--- src/rtl/serial_rx_pkg.sv ---
// rtl/serial_rx_pkg.sv - shared frame constants and receiver FSM states
package serial_rx_pkg;

    typedef enum logic [1:0] {
        IDLE   = 2'd0,
        SHIFT  = 2'd1,
        STOP   = 2'd2,
        RESYNC = 2'd3
    } rx_state_e;

    localparam logic START_BIT = 1'b1;
    localparam logic STOP_BIT  = 1'b0;
    localparam logic IDLE_LVL  = 1'b0;

endpackage

--- src/rtl/serial_rx_hold_reg.sv ---
// rtl/serial_rx_hold_reg.sv - one-entry valid/ready holding register with overrun pulse
module rx_hold_reg #(
    parameter int DSIZE = 32
) (
    input  logic             s_clk,
    input  logic             rst,
    input  logic             load,
    input  logic [DSIZE-1:0] load_data,
    input  logic             load_end,
    input  logic             out_ready,
    output logic [DSIZE-1:0] data,
    output logic             pkt_end,
    output logic             valid,
    output logic             overrun
);

    logic accept;
    logic room;

    assign accept = valid & out_ready;
    // A word leaving this cycle frees the slot for a word arriving this cycle.
    assign room   = ~valid | out_ready;

    always_ff @(posedge s_clk) begin
        if (rst) begin
            data    <= '0;
            pkt_end <= 1'b0;
            valid   <= 1'b0;
            overrun <= 1'b0;
        end else begin
            overrun <= load & ~room;
            if (load && room) begin
                data    <= load_data;
                pkt_end <= load_end;
                valid   <= 1'b1;
            end else if (accept) begin
                valid   <= 1'b0;
            end
        end
    end

endmodule

--- src/rtl/serial_rx.sv ---
// rtl/serial_rx.sv - serial frame receiver: deframer, shifter and packet counter
module serial_rx
    import serial_rx_pkg::*;
#(
    parameter int DSIZE = 32,
    parameter int CNTW  = 16
) (
    input  logic             s_clk,
    input  logic             rst,
    input  logic             s_in,
    output logic [DSIZE-1:0] data,
    output logic             pkt_end,
    output logic             valid,
    input  logic             out_ready,
    output logic             frame_err,
    output logic             overrun,
    output logic [CNTW-1:0]  pkt_cnt
);

    localparam int CW = $clog2(DSIZE + 2);
    localparam logic [CW-1:0] LAST_BIT = CW'(DSIZE);

    rx_state_e      state, state_nxt;
    logic [CW-1:0]  bit_cnt;
    logic [DSIZE:0] shreg;
    logic           good_stop;
    logic           bad_stop;

    always_comb begin
        state_nxt = state;
        good_stop = 1'b0;
        bad_stop  = 1'b0;
        case (state)
            IDLE:   if (s_in == START_BIT) state_nxt = SHIFT;
            SHIFT:  if (bit_cnt == LAST_BIT) state_nxt = STOP;
            STOP: begin
                if (s_in == STOP_BIT) begin
                    good_stop = 1'b1;
                    state_nxt = IDLE;
                end else begin
                    bad_stop  = 1'b1;
                    state_nxt = RESYNC;
                end
            end
            // A high line here is the tail of a broken frame, never a START.
            RESYNC: if (s_in == IDLE_LVL) state_nxt = IDLE;
            default: state_nxt = IDLE;
        endcase
    end

    always_ff @(posedge s_clk) begin
        if (rst) begin
            state     <= IDLE;
            bit_cnt   <= '0;
            shreg     <= '0;
            frame_err <= 1'b0;
        end else begin
            state     <= state_nxt;
            frame_err <= bad_stop;
            if (state == IDLE) begin
                bit_cnt <= '0;
            end else if (state == SHIFT) begin
                shreg   <= {shreg[DSIZE-1:0], s_in};
                bit_cnt <= bit_cnt + CW'(1);
            end
        end
    end

    rx_hold_reg #(
        .DSIZE(DSIZE)
    ) u_hold (
        .s_clk    (s_clk),
        .rst      (rst),
        .load     (good_stop),
        .load_data(shreg[DSIZE-1:0]),
        .load_end (shreg[DSIZE]),
        .out_ready(out_ready),
        .data     (data),
        .pkt_end  (pkt_end),
        .valid    (valid),
        .overrun  (overrun)
    );

    always_ff @(posedge s_clk) begin
        if (rst) begin
            pkt_cnt <= '0;
        end else if (valid && out_ready && pkt_end) begin
            pkt_cnt <= pkt_cnt + CNTW'(1);
        end
    end

endmodule

--- config.mk ---
export PLATFORM = asap7
export DESIGN_NAME = serial_rx
export DESIGN_NICKNAME = d
export VERILOG_FILES = /design/src/rtl/serial_rx_pkg.sv /design/src/rtl/serial_rx_hold_reg.sv /design/src/rtl/serial_rx.sv
export SDC_FILE = /design/constraint.sdc
export NUM_CORES = 1
export LEC_CHECK = 0
export BUFFER_PORTS_ARGS = -buffer_cell BUFx2_ASAP7_75t_R
export CORE_ASPECT_RATIO = 1.1
export CORE_MARGIN = 1
export CORE_UTILIZATION = 41
export CORNER = TC
export CTS_CLUSTER_DIAMETER = 8
export CTS_CLUSTER_SIZE = 8
export DETAILED_ROUTE_END_ITERATION = 8
export PLACE_DENSITY = 0.69
export SYNTH_ARGS = -nofsm -noshare
export SYNTH_HDL_FRONTEND = slang
export SYNTH_SLANG_ARGS = --single-unit
export TNS_END_PERCENT = 50
--- constraint.sdc ---
# times in ps, capacitances in fF
create_clock -name s_clk -period 220 [get_ports s_clk]
set_input_delay 22 -clock s_clk [delete_from_list [all_inputs] [get_ports s_clk]]
set_output_delay 22 -clock s_clk [all_outputs]
set_load 1 [all_outputs]
* Yosys cells after proc, flatten, opt, wreduce, memory -nomap -nowiden *
Cells that the tools add are included.
W data, S select, Z words.

cells by class
  reduce and logical (&&, ||, !) cells = 9
  $add $sub $neg = 2
  mux-type cells = 10
  bitwise gates (word level) = 7
  equal/unequal tests = 7

operators with widths
  operator                 count
  $add A16 B1 Y16 const B  1
  $mux W2                  4
  $pmux W2 S4              1
  $add A6 B1 Y6 const B    1
  $eq A6 B6 Y1 const B     1
  $ne A2 B2 Y1 const B     3
  $mux W1                  5
  $eq A2 B2 Y1 const B     2
  $not A1 Y1               4
  $reduce_or A2 Y1         2
  $logic_and A1 B1 Y1      3
  $reduce_and A3 Y1        1
  $and A1 B1 Y1            2
  $eq A2 B1 Y1 const B     1
  $logic_not A2 Y1         1
  $reduce_and A2 Y1        1
  $reduce_bool A2 Y1       1
  $or A1 B1 Y1             1

storage, ports and cells
  register bits after elaboration = 93
  output and inout port bits = 52
  input port bits = 4

* Longest topological paths before layout *
Gate-level depths: netlist of run 1.

  word-level depth = 4
  mapped depth = 6

* Cells and area by module *
From an unflattened synthesis of run 1, not the netlist that was laid out.

unflattened totals
  cell total of the unflattened synthesis = 437
  area, all modules = 56.716 um2

by module, submodules not included
  module       instances  cells an instance  area an instance (um2)  seq. area each (um2)
  serial_rx    1          285                36.537                  16.913
  rx_hold_reg  1          152                20.179                  10.206

* Least setup slack after synthesis of run 1 *
No wires, ideal clock.

  path type = reg2reg
  start = reg pkt_cnt[4]
  end = reg pkt_cnt[15]
  period minus slack after synthesis = 243.0 ps
  cell stages (with the launch flop) = 5
  arrival time = 221.9 ps
  path slack = -23.0 ps
  setup time = 21.1 ps
  cells stage by stage = DFFHQNx1 > OR2x6 > OR5x1 > OR5x1 > OAI21x1

on the way
  word-level cells in the longest chain between the ends = 1

ends and longest elaborated chain
  element                 RTL line         RTL
  from (decl)             serial_rx.sv:17  output logic [CNTW-1:0] pkt_cnt
  from (signal assigned)  serial_rx.sv:88  pkt_cnt <= pkt_cnt + CNTW'(1);
  $add A16 B1 Y16         serial_rx.sv:88

No other way between the ends.
A chain may end at the register's enable or synchronous reset.

* Worst setup path after layout of run 1 *
  start = reg u_hold.valid
  end = reg u_hold.data[18]

on the way
  word-level cells in the longest chain between the ends = 3

ends and longest elaborated chain
  element                 RTL line                  RTL
  from (decl)             serial_rx_hold_reg.sv:13  output logic valid,
  from (signal assigned)  serial_rx_hold_reg.sv:28  valid <= 1'b0;
  from (signal assigned)  serial_rx_hold_reg.sv:35  valid <= 1'b1;
  from (signal assigned)  serial_rx_hold_reg.sv:37  valid <= 1'b0;
  $not A1 Y1              serial_rx_hold_reg.sv:22  assign room = ~valid | out_ready;
  $or A1 B1 Y1            serial_rx_hold_reg.sv:22
  $logic_and A1 B1 Y1     serial_rx_hold_reg.sv:32  if (load && room) begin
  to (signal assigned)    serial_rx_hold_reg.sv:33  data <= load_data;
  to (decl)               serial_rx_hold_reg.sv:11  output logic [DSIZE-1:0] data,

No other way between the ends.

==> out/metrics.csv, run 1 <==
metric,value,unit
post-detail-place hpwl,663,microns
Total Routing Usage GR,0.0639,
outcome,"complete, but fails checks",
Nets,540,
maximum level of the CTS H-tree,3,
count of endpoints failing hold in the final timing report,0,
area fraction of the dominant cell type after synthesis,0.474,
source of the worst register-to-register timing path,u_hold.valid,
M4 WL,71,microns
maxcap violations,0,
simple-gate share of the synthesized area,0.212,
input/output buffers,55,
CTS root buffer,BUFx4_ASAP7_75t_R,
M2 wire length,420,microns
endpoint of the worst hold-timing path,bit_cnt[1],
data required time at the worst endpoint,274,ps
floorplan row count,45,
final-layout setup total negative slack,-455,ps
I/O pin count,56,
total length of routed wires,1020,microns
pins over their slew limit,0,
Max clock buf depth,2,
DRC violation count after routing,0,
share of the synthesized netlist area taken by xor and xnor gates,0.0140,
reg-to-reg critical path endpoint,u_hold.data[18],
height of the chip,14.4,microns
Num CTS Buffers,9,
worst-case clock skew,3.98,ps
"Worst Setup Slack, final",-16.3,ps
First DRT Iteration DRCs,154,
synthesized cell area,57.2,sq um
Static Leak,71.4,nW
Clock Sinks,93,
launching element of the worst setup path,u_hold.valid,
routed via count,4035,
setup repair after global routing missed its margin,true,
actual transition at the worst max-transition pin,90.7,ps
Syn Inst Count,445,
"antenna viol nets, final",0,
pre-CTS setup slack,-20.7,ps
number of setup violations in the final report,45,
Hold Crit Start,rst,
Synth Flop Type,DFFHQNx1_ASAP7_75t_R,
power density normalized to cell area,13300,nW/um^2
maximum ir drop on the vdd rail,7.49,mV
buffers and inverters on the worst path,1,
placeable core area,136,sq um
CP max stage cell,OR4x2_ASAP7_75t_R,
Initial Util,0.419,
proportion of synthesized flip-flops having asynchronous set or reset,0,
detailed-routing iteration count for the pre-antenna-repair pass,4,
mean post-synth cell area,0.129,sq um
start-to-end type of the worst setup path,reg2reg,
Fill cells,689,
number of library cell types mapped by synthesis,26,
cell types occupying the most area after synthesis,"DFFHQNx1_ASAP7_75t_R, OA211x2_ASAP7_75t_R, INVx1_ASAP7_75t_R, OR3x1_ASAP7_75t_R, NAND2x1_ASAP7_75t_R",
clock-pin slew of the registers on the worst-case setup and hold paths,27,ps
violated checks,setup timing,
average via count per standard cell,6.39,
proportion of layout cells with a drive suffix above 1,0.409,
startpoint type of the worst setup path,flip-flop,
pin count of the biggest net entering global routing,67,
dominant delay contributor by cell family on the critical path,simple AND/OR/NAND/NOR gates,
compound-gate portion of the synthesized area,0.184,
M3 WL,499,microns
number of cells on the worst hold path,4,
arrival time at the worst endpoint,290,ps
dominant combinational cell family by area after synthesis,simple AND/OR/NAND/NOR gates,
period utilisation layout,1.07,
overall die area,191,sq um
Yosys warnings,1,
Final Util,0.508,
WL per Instance,1.61,microns
last weighted congestion value of the routability-driven placer,0.503,
post-synthesis adder-cell area fraction,0,
final global-route overflow total,0,
max incr delay on CP,61,ps
Inserted Diodes,0,
overall power of the completed layout,921,uW
depth of the worst register-to-register path,5,
post-route minimum period,236,ps
classification of the worst-slack hold path,in2reg,
largest driver fanout on the critical path,16,
slew margin rel.,0.716,
sequential area share after synthesis,0.474,
"flops & latches, synth",93,
number of global-route vias before repair,3809,
worst skew pair latency,65,ps
Layout Area Growth over Synthesis,21.1,%
CTS tree,built,
cell-by-cell listing of the critical path,NOR2x1 -> OR4x2 -> BUFx10 -> NAND2x1 -> OA211x2,
nature of the critical path endpoint,flip-flop,
Post-Synthesis Net Count,449,
first-pass GRT wire length,1640,microns
worst reg-to-reg setup slack,-16,ps
post-synth top area cell,DFFHQNx1_ASAP7_75t_R,
Die X,13.3,microns
Max Freq,4230,MHz
==> tightest hold or removal path: stages <==
cell                 delay (ps)
BUFx2_ASAP7_75t_R            13
BUFx2_ASAP7_75t_R            15
BUFx2_ASAP7_75t_R            25
AOI21x1_ASAP7_75t_R          12
==> state kept, by name (all words and copies together), names as in the netlist, 2 cells and up <==
signal       flops
u_hold.data     32
shreg           33
state            2
bit_cnt          6
pkt_cnt         16
==> cells by family (layout without fill, tap and decap cells) <==
kind of cell	count (synthesis)	in the layout
AOI/OAI and AO/OA	90	90
xor gates and xnor gates	5	5
buffers and inverters	126	220
DFF	93	93
and+or+nand+nor	131	133
==> report_power, final <==
group | total, mW | switching [mW] | leakage, nW | internal [mW]
Combinational | 0.0681 | 0.0354 | 48.2 | 0.0326
Sequential | 0.519 | 0.00399 | 20.6 | 0.515
Clock | 0.334 | 0.173 | 2.68 | 0.161
==> cell usage in the layout, fill, tap and decap left out <==
master / n
DFFHQNx1_ASAP7_75t_R: 93
INVx1_ASAP7_75t_R: 90
OA211x2_ASAP7_75t_R: 69
BUFx2_ASAP7_75t_R: 56
OR3x1_ASAP7_75t_R: 45
BUFx3_ASAP7_75t_R: 42
NAND2x1_ASAP7_75t_R: 39
BUFx4_ASAP7_75t_R: 11
AND3x1_ASAP7_75t_R: 10
OR4x1_ASAP7_75t_R: 9
AO21x1_ASAP7_75t_R: 9
NOR2x1_ASAP7_75t_R: 7
BUFx6f_ASAP7_75t_R: 6
INVx2_ASAP7_75t_R: 4
OR5x1_ASAP7_75t_R: 4
AND4x1_ASAP7_75t_R: 4
AOI21x1_ASAP7_75t_R: 4
XNOR2x2_ASAP7_75t_R: 4
NOR3x1_ASAP7_75t_R: 3
OAI21x1_ASAP7_75t_R: 3
BUFx4f_ASAP7_75t_R: 3
BUFx10_ASAP7_75t_R: 3
AND2x2_ASAP7_75t_R: 2
AO31x2_ASAP7_75t_R: 2
OR2x6_ASAP7_75t_R: 2
OR4x2_ASAP7_75t_R: 2
AND3x2_ASAP7_75t_R: 2
OA21x2_ASAP7_75t_R: 2
OR2x2_ASAP7_75t_R: 2
INVx3_ASAP7_75t_R: 2
INVx4_ASAP7_75t_R: 1
NOR2x2_ASAP7_75t_R: 1
AND4x2_ASAP7_75t_R: 1
OA31x2_ASAP7_75t_R: 1
XOR2x2_ASAP7_75t_R: 1
BUFx24_ASAP7_75t_R: 1
INVx6_ASAP7_75t_R: 1
==> final cells by class <==
type / count / area [sq um] / area share
multi-input combinational: 228 / 23.9 / 0.344
inverter: 95 / 4.26 / 0.0615
timing repair buffer: 109 / 9.36 / 0.135
sequential: 93 / 27.1 / 0.391
clock inverter: 3 / 0.262 / 0.00379
tap: 90 / 2.62 / 0.0379
clock buffer: 13 / 1.79 / 0.0259
==> stage by stage <==
step                instances  cell area (sq um)  hold WS [ps]
global placement          602               65.4          48.8
global route              631               69.3          6.22
detailed placement        602               65.4          49.7
finish                    631               69.3          7.35
floorplan                 445               57.3          25.6
CTS                       626               68.3          7.05
==> cell usage after synthesis, types with 3 or more instances <==
cell,n
AND4x1_ASAP7_75t_R,4
INVx1_ASAP7_75t_R,95
NOR2x1_ASAP7_75t_R,8
OR3x1_ASAP7_75t_R,45
OR5x1_ASAP7_75t_R,4
NOR3x1_ASAP7_75t_R,3
OR4x1_ASAP7_75t_R,10
OR2x2_ASAP7_75t_R,3
DFFHQNx1_ASAP7_75t_R,93
XNOR2x2_ASAP7_75t_R,4
BUFx2_ASAP7_75t_R,25
AO21x1_ASAP7_75t_R,9
AOI21x1_ASAP7_75t_R,4
BUFx3_ASAP7_75t_R,4
NAND2x1_ASAP7_75t_R,39
OA211x2_ASAP7_75t_R,69
OAI21x1_ASAP7_75t_R,3
AND3x1_ASAP7_75t_R,10
==> routing by layer <==
layer	vias up	GRT usage	share of wire
M7	-	0	0
M6	0	0	0
M5	0	0.0180	0.026
M4	40	0.0246	0.070
M3	175	0.124	0.49
M2	2158	0.146	0.41
M1	1662	-	-
==> what timing repair did <==
action,CTS,global route
pin swaps,7,7
resized for setup,8,15
hold endpoints to repair,7,0
gates cloned,2,3
setup buffers,1,2
hold buffers,5,0
endpoints found under the setup margin,44,46
==> how the worst max path moves through the flow <==
stage / to / slack [ps] / cells after the start
2_1_floorplan: u_hold.data[11] / -13 / 6
3_3_place_gp: pkt_cnt[7] / -17 / 4
3_5_place_dp: pkt_cnt[11] / -21 / 5
4_1_cts: u_hold.data[23] / -11 / 5
5_1_grt: u_hold.data[16] / -20 / 5
6_report: u_hold.data[18] / -16 / 5
No activity file was read; power rests on OpenSTA's default activity.
==> run 2, diff against run 1 <==
Settings changed: PLACE_DENSITY 0.69 to 0.67.
Clock period 220 ps to 250 ps, I/O delays scaled along.
==> out/metrics.csv, run 2 (synthesis results as in run 1) <==
metric,value,unit,change
outcome,completed,,
max incr delay on CP,63,ps,+2 ps
worst-case clock skew,5.21,ps,+1.22 ps
routed via count,3921,,-2.8%
slew margin rel.,0.640,,-0.0765
Total Routing Usage GR,0.0627,,-0.00118
Initial Util,0.419,,unchanged
height of the chip,14.4,microns,unchanged
CTS tree,built,,
maximum level of the CTS H-tree,3,,unchanged
switching power share of the total,0.235,,+0.00520
power density normalized to cell area,11800,nW/um^2,-11%
sequential fraction of design power,0.582,,+0.019
Inserted Diodes,0,,unchanged
overall die area,191,sq um,unchanged
dominant delay contributor by cell family on the critical path,simple AND/OR/NAND/NOR gates,,
WL per Instance,1.59,microns,-1.3%
input/output buffers,55,,unchanged
Max clock buf depth,2,,unchanged
floorplan row count,45,,unchanged
Die X,13.3,microns,unchanged
Clock Sinks,93,,unchanged
First DRT Iteration DRCs,120,,-22%
worst skew pair latency,65,ps,about the same
buffers and inverters on the worst path,1,,unchanged
start-to-end type of the worst setup path,reg2reg,,
nature of the critical path endpoint,flip-flop,,
last weighted congestion value of the routability-driven placer,0.498,,-0.99%
most frequent cells in the layout,"INVx1_ASAP7_75t_R, DFFHQNx1_ASAP7_75t_R, OA211x2_ASAP7_75t_R",,
number of setup violations in the final report,0,,-100%
Clock Power Share,0.344,,-0.019
I/O pin count,56,,unchanged
proportion of layout cells with a drive suffix above 1,0.371,,-0.0378
arrival time at the worst endpoint,297,ps,+7 ps
"most common cell after layout, fill and taps aside",INVx1_ASAP7_75t_R,,
CTS root buffer,BUFx4_ASAP7_75t_R,,
Max Freq,4150,MHz,-1.9%
CP max stage cell,DFFHQNx1_ASAP7_75t_R,,
Most Frequent Cell on Critical Path,AND4x1_ASAP7_75t_R,,
clock-pin slew of the registers on the worst-case setup and hold paths,27,ps,about the same
pins over their slew limit,0,,unchanged
register with the most flip-flops,shreg,,
max reg flops,33,,unchanged
overall power of the completed layout,785,uW,-15%
cell-by-cell listing of the critical path,BUFx3 -> NOR3x1 -> AND4x1 -> AND4x1 -> OA21x2,,
post-route minimum period,241,ps,+4.60 ps
Top Registers,"shreg: 33 flops, u_hold.data: 32 flops, pkt_cnt: 16 flops",,
largest driver fanout on the critical path,9,,-7
Combinational Power Share,0.074,,about the same
maxcap violations,0,,unchanged
final-layout setup total negative slack,0,ps,+455 ps
switching pwr,185,uW,-13%
data required time at the worst endpoint,306,ps,+32 ps
post-detail-place hpwl,668,microns,+0.69%
count of endpoints failing hold in the final timing report,0,,unchanged
average via count per standard cell,6.45,,+0.85%
pin count of the biggest net entering global routing,34,,-49%
M3 WL,480,microns,-3.8%
M2 wire length,396,microns,-5.7%
"antenna viol nets, final",0,,unchanged
number of global-route vias before repair,3690,,-3.1%
Nets,517,,-4.3%
total length of routed wires,968,microns,-4.9%
actual transition at the worst max-transition pin,115,ps,+24.5 ps
Layout Area Growth over Synthesis,16.0,%,
final global-route overflow total,0,,unchanged
maximum ir drop on the vdd rail,6.39,mV,-15%
startpoint type of the worst setup path,flip-flop,,
Static Leak,64.6,nW,-9.5%
setup repair after global routing missed its margin,false,,
cell-internal power,600,uW,-15%
classification of the worst-slack hold path,in2reg,,
DRC violation count after routing,0,,unchanged
Num CTS Buffers,9,,unchanged
M4 WL,62,microns,-13%
Fill cells,733,,+6.4%
first-pass GRT wire length,1610,microns,-1.8%
period utilisation layout,0.964,,-0.111
placeable core area,136,sq um,unchanged
detailed-routing iteration count for the pre-antenna-repair pass,4,,unchanged
run 2: changes by cell type in the layout (fill, tap and decap cells not counted), sizes merged:
| cell | previous run | this run |
|---|---|---|
| AND4 | 5 | 4 |
| OR4 | 11 | 10 |
| BUF | 122 | 101 |
run 2: final timing paths:
path               from  cells past startpoint  slack [ps]           to
max          pkt_cnt[2]                      5           9  pkt_cnt[11]
min                 rst                      4           6   pkt_cnt[7]
max reg2reg  pkt_cnt[2]                      5           9  pkt_cnt[11]
min reg2reg  pkt_cnt[7]                      1          63   pkt_cnt[7]
run 2: per-stage QoR:
step,hold WS (ps),std cells,cell area [sq um],util,setup WS (ps)
2_1_floorplan,28.6,445,57.2,-,7.02
3_3_place_gp,51.0,586,64.0,0.469,11.6
3_5_place_dp,51.6,586,64.0,0.469,6.26
4_1_cts,5.40,608,66.3,0.486,9.16
5_1_grt,4.70,608,66.3,0.486,2.11
6_report,5.77,608,66.3,0.486,9.07
run 2: metal layers:
layer / GRT usage / part of all wire
M5: 0.0199 / 0.029
M4: 0.0201 / 0.064
M7: 0 / 0
M3: 0.126 / 0.50
M2: 0.140 / 0.41
M6: 0 / 0
run 2: repair_timing:
action | CTS | global route
hold buffers | 6 | 0
resized for setup | 0 | 1
endpoints found under the setup margin | 0 | 5
setup buffers | 0 | 0
endpoints found under the hold margin | 6 | 0
run 2: final cells by class:
class,instances,area [sq um],area share
timing repair buffer,88,7.10,0.107
multi-input combinational,226,23.5,0.354
sequential,93,27.1,0.409
clock buffer,13,1.56,0.0235
clock inverter,3,0.292,0.00440
tap,90,2.62,0.0396
inverter,95,4.17,0.0629
run 2: power groups by stage:
stage	sequential [mW]	clock, mW	combinational (mW)
2_1_floorplan	0.476	0	0.0507
3_3_place_gp	0.476	0	0.0560
3_5_place_dp	0.476	0	0.0565
4_1_cts	0.457	0.274	0.0581
5_1_grt	0.457	0.286	0.0616
6_report	0.457	0.270	0.0583
run 2: worst register-to-register path, stage by stage (launching register included):
cell and delay [ps]:
DFFHQNx1_ASAP7_75t_R 63, BUFx3_ASAP7_75t_R 27, NOR3x1_ASAP7_75t_R 14, AND4x1_ASAP7_75t_R 63, AND4x1_ASAP7_75t_R 45, OA21x2_ASAP7_75t_R 22
==> run 3, diff against run 2 <==
Settings changed: CORE_UTILIZATION 41 to 40, PLACE_DENSITY 0.67 to 0.65.
==> out/metrics.csv, run 3 (synthesis results as in run 1) <==
metric,value,unit,change
outcome,completed,,
first-pass GRT wire length,1590,microns,-1.3%
CTS tree,built,,
arrival time at the worst endpoint,295,ps,about the same
depth of the worst register-to-register path,5,,unchanged
proportion of layout cells with a drive suffix above 1,0.365,,-0.00613
worst skew pair latency,65,ps,about the same
dominant delay contributor by cell family on the critical path,simple AND/OR/NAND/NOR gates,,
maxcap violations,0,,unchanged
setup repair after global routing missed its margin,false,,
final global-route overflow total,0,,unchanged
Hold Crit Start,s_in,,
largest driver fanout on the critical path,28,,+19
register with the most flip-flops,shreg,,
endpoint of the worst hold-timing path,frame_err,,
overall power of the completed layout,804,uW,+2.3%
startpoint type of the worst setup path,flip-flop,,
max incr delay on CP,69,ps,+6 ps
Num CTS Buffers,9,,unchanged
average via count per standard cell,6.37,,-1.2%
Max clock buf depth,2,,unchanged
Die X,13.4,microns,+1.1%
actual transition at the worst max-transition pin,111,ps,-4.16 ps
post-detail-place hpwl,659,microns,-1.3%
pins over their slew limit,0,,unchanged
max reg flops,33,,unchanged
pin count of the biggest net entering global routing,40,,+18%
data required time at the worst endpoint,303,ps,-3 ps
power density normalized to cell area,12100,nW/um^2,+2.3%
nature of the critical path endpoint,flip-flop,,
classification of the worst-slack hold path,in2reg,,
routed via count,3856,,-1.7%
Clock Sinks,93,,unchanged
worst-case clock skew,4.16,ps,-1.04 ps
"antenna viol nets, final",0,,unchanged
slew margin rel.,0.653,,+0.0130
number of global-route vias before repair,3665,,-0.68%
start-to-end type of the worst setup path,reg2reg,,
maximum level of the CTS H-tree,3,,unchanged
input/output buffers,55,,unchanged
period utilisation layout,0.968,,+0.00436
post-route minimum period,242,ps,+1.09 ps
placeable core area,141,sq um,+3.2%
Layout Area Growth over Synthesis,16.0,%,unchanged
height of the chip,14.5,microns,+1.1%
"most common cell after layout, fill and taps aside",INVx1_ASAP7_75t_R,,
First DRT Iteration DRCs,121,,+0.83%
source of the worst register-to-register timing path,u_hold.valid,,
worst reg-to-reg setup slack,8,ps,about the same
I/O pin count,56,,unchanged
Max Freq,4130,MHz,-0.45%
DRC violation count after routing,0,,unchanged
last weighted congestion value of the routability-driven placer,0.518,,+4.0%
Total Routing Usage GR,0.0614,,-0.00130
reg-to-reg critical path endpoint,u_hold.data[17],,
overall die area,195,sq um,+2.1%
number of cells on the worst hold path,3,,-1
Static Leak,64.8,nW,+0.18%
count of endpoints failing hold in the final timing report,0,,unchanged
CTS root buffer,BUFx4_ASAP7_75t_R,,
CP max stage cell,DFFHQNx1_ASAP7_75t_R,,
Inserted Diodes,0,,unchanged
Initial Util,0.406,,-0.0130
number of setup violations in the final report,0,,unchanged
Top Registers,"shreg: 33 flops, u_hold.data: 32 flops, pkt_cnt: 16 flops",,
maximum ir drop on the vdd rail,3.34,mV,-48%
most frequent cells in the layout,"INVx1_ASAP7_75t_R, DFFHQNx1_ASAP7_75t_R, OA211x2_ASAP7_75t_R",,
floorplan row count,46,,+2.2%
Nets,512,,-0.97%
cell-by-cell listing of the critical path,NOR2x1 -> OR4x1 -> BUFx10 -> NAND2x1 -> OA211x2,,
detailed-routing iteration count for the pre-antenna-repair pass,3,,-1
setup fix buffers added after clock tree synthesis,0,,unchanged
clock-pin slew of the registers on the worst-case setup and hold paths,27,ps,about the same
total length of routed wires,950,microns,-1.9%
buffers and inverters on the worst path,1,,unchanged
WL per Instance,1.57,microns,-1.4%
final-layout setup total negative slack,0,ps,unchanged
==> run 3: changes by cell type in the layout (fill, tap and decap cells not counted) <==
cell                previous run  this run
INVx5_ASAP7_75t_R              1         2
BUFx6f_ASAP7_75t_R             3         6
BUFx2_ASAP7_75t_R             61        60
BUFx24_ASAP7_75t_R             0         1
INVx6_ASAP7_75t_R              1         0
BUFx3_ASAP7_75t_R             23        17
BUFx4f_ASAP7_75t_R             2         1
BUFx10_ASAP7_75t_R             3         2
==> run 3: how the worst max path moves through the flow <==
| stage | start | to | cells after the start |
|---|---|---|---|
| after global placement | u_hold.valid | u_hold.data[15] | 5 |
| after global routing | u_hold.valid | u_hold.data[16] | 5 |
| after detailed placement | u_hold.valid | u_hold.data[15] | 5 |
| after floorplan | pkt_cnt[4] | pkt_cnt[15] | 4 |
| after CTS | u_hold.valid | u_hold.data[15] | 5 |
| final | u_hold.valid | u_hold.data[17] | 5 |
==> run 3: where the power goes <==
group | total [mW] | internal [mW] | switching, mW
Clock | 0.289 | 0.139 | 0.150
Combinational | 0.0577 | 0.0270 | 0.0307
Sequential | 0.457 | 0.453 | 0.00356
==> run 3: per-stage QoR <==
step           setup slack (ps)  cell area (sq um)  hold WS, ps  cells  utilization
2_1_floorplan              7.02               57.2         28.6    445            -
3_3_place_gp               10.6               63.9         51.7    585        0.454
3_5_place_dp               5.52               63.9         51.7    585        0.454
4_1_cts                    6.73               66.3         1.57    605        0.470
5_1_grt                    2.35               66.3        0.810    605        0.471
6_report                   7.98               66.3         3.10    605        0.471
==> run 3: layer usage <==
metal | wire [microns] | part of all wire | track usage
M2 | 393 | 0.41 | 0.136
M3 | 471 | 0.50 | 0.123
M4 | 54 | 0.057 | 0.0193
M5 | 31 | 0.033 | 0.0207
M6 | 0 | 0 | 0
M7 | 0 | 0 | 0
==> run 3: what timing repair did <==
action,in CTS,in global routing
setup endpoints to repair,0,6
hold buffers,4,0
gates resized for setup,0,1
endpoints found under the hold margin,6,0
==> run 3: area by class of cell <==
class	count	area, sq um
clock buffers	13	1.75
inverters	95	4.17
flip-flops and latches	93	27.1
repair buffers	83	6.87
clock inverters	3	0.277
well taps	92	2.68
multi-input cells	226	23.5
fillers	727	74.5
==> run 3: worst reg2reg max path: cells and delay by family, from the launching register on <==
| family | cells | stage delay (ps) |
|---|---|---|
| flip-flops | 1 | 69 |
| AND/OR/NAND/NOR | 3 | 96 |
| AO/OA/AOI/OAI | 1 | 28 |
| buffers and inverters | 1 | 38 |
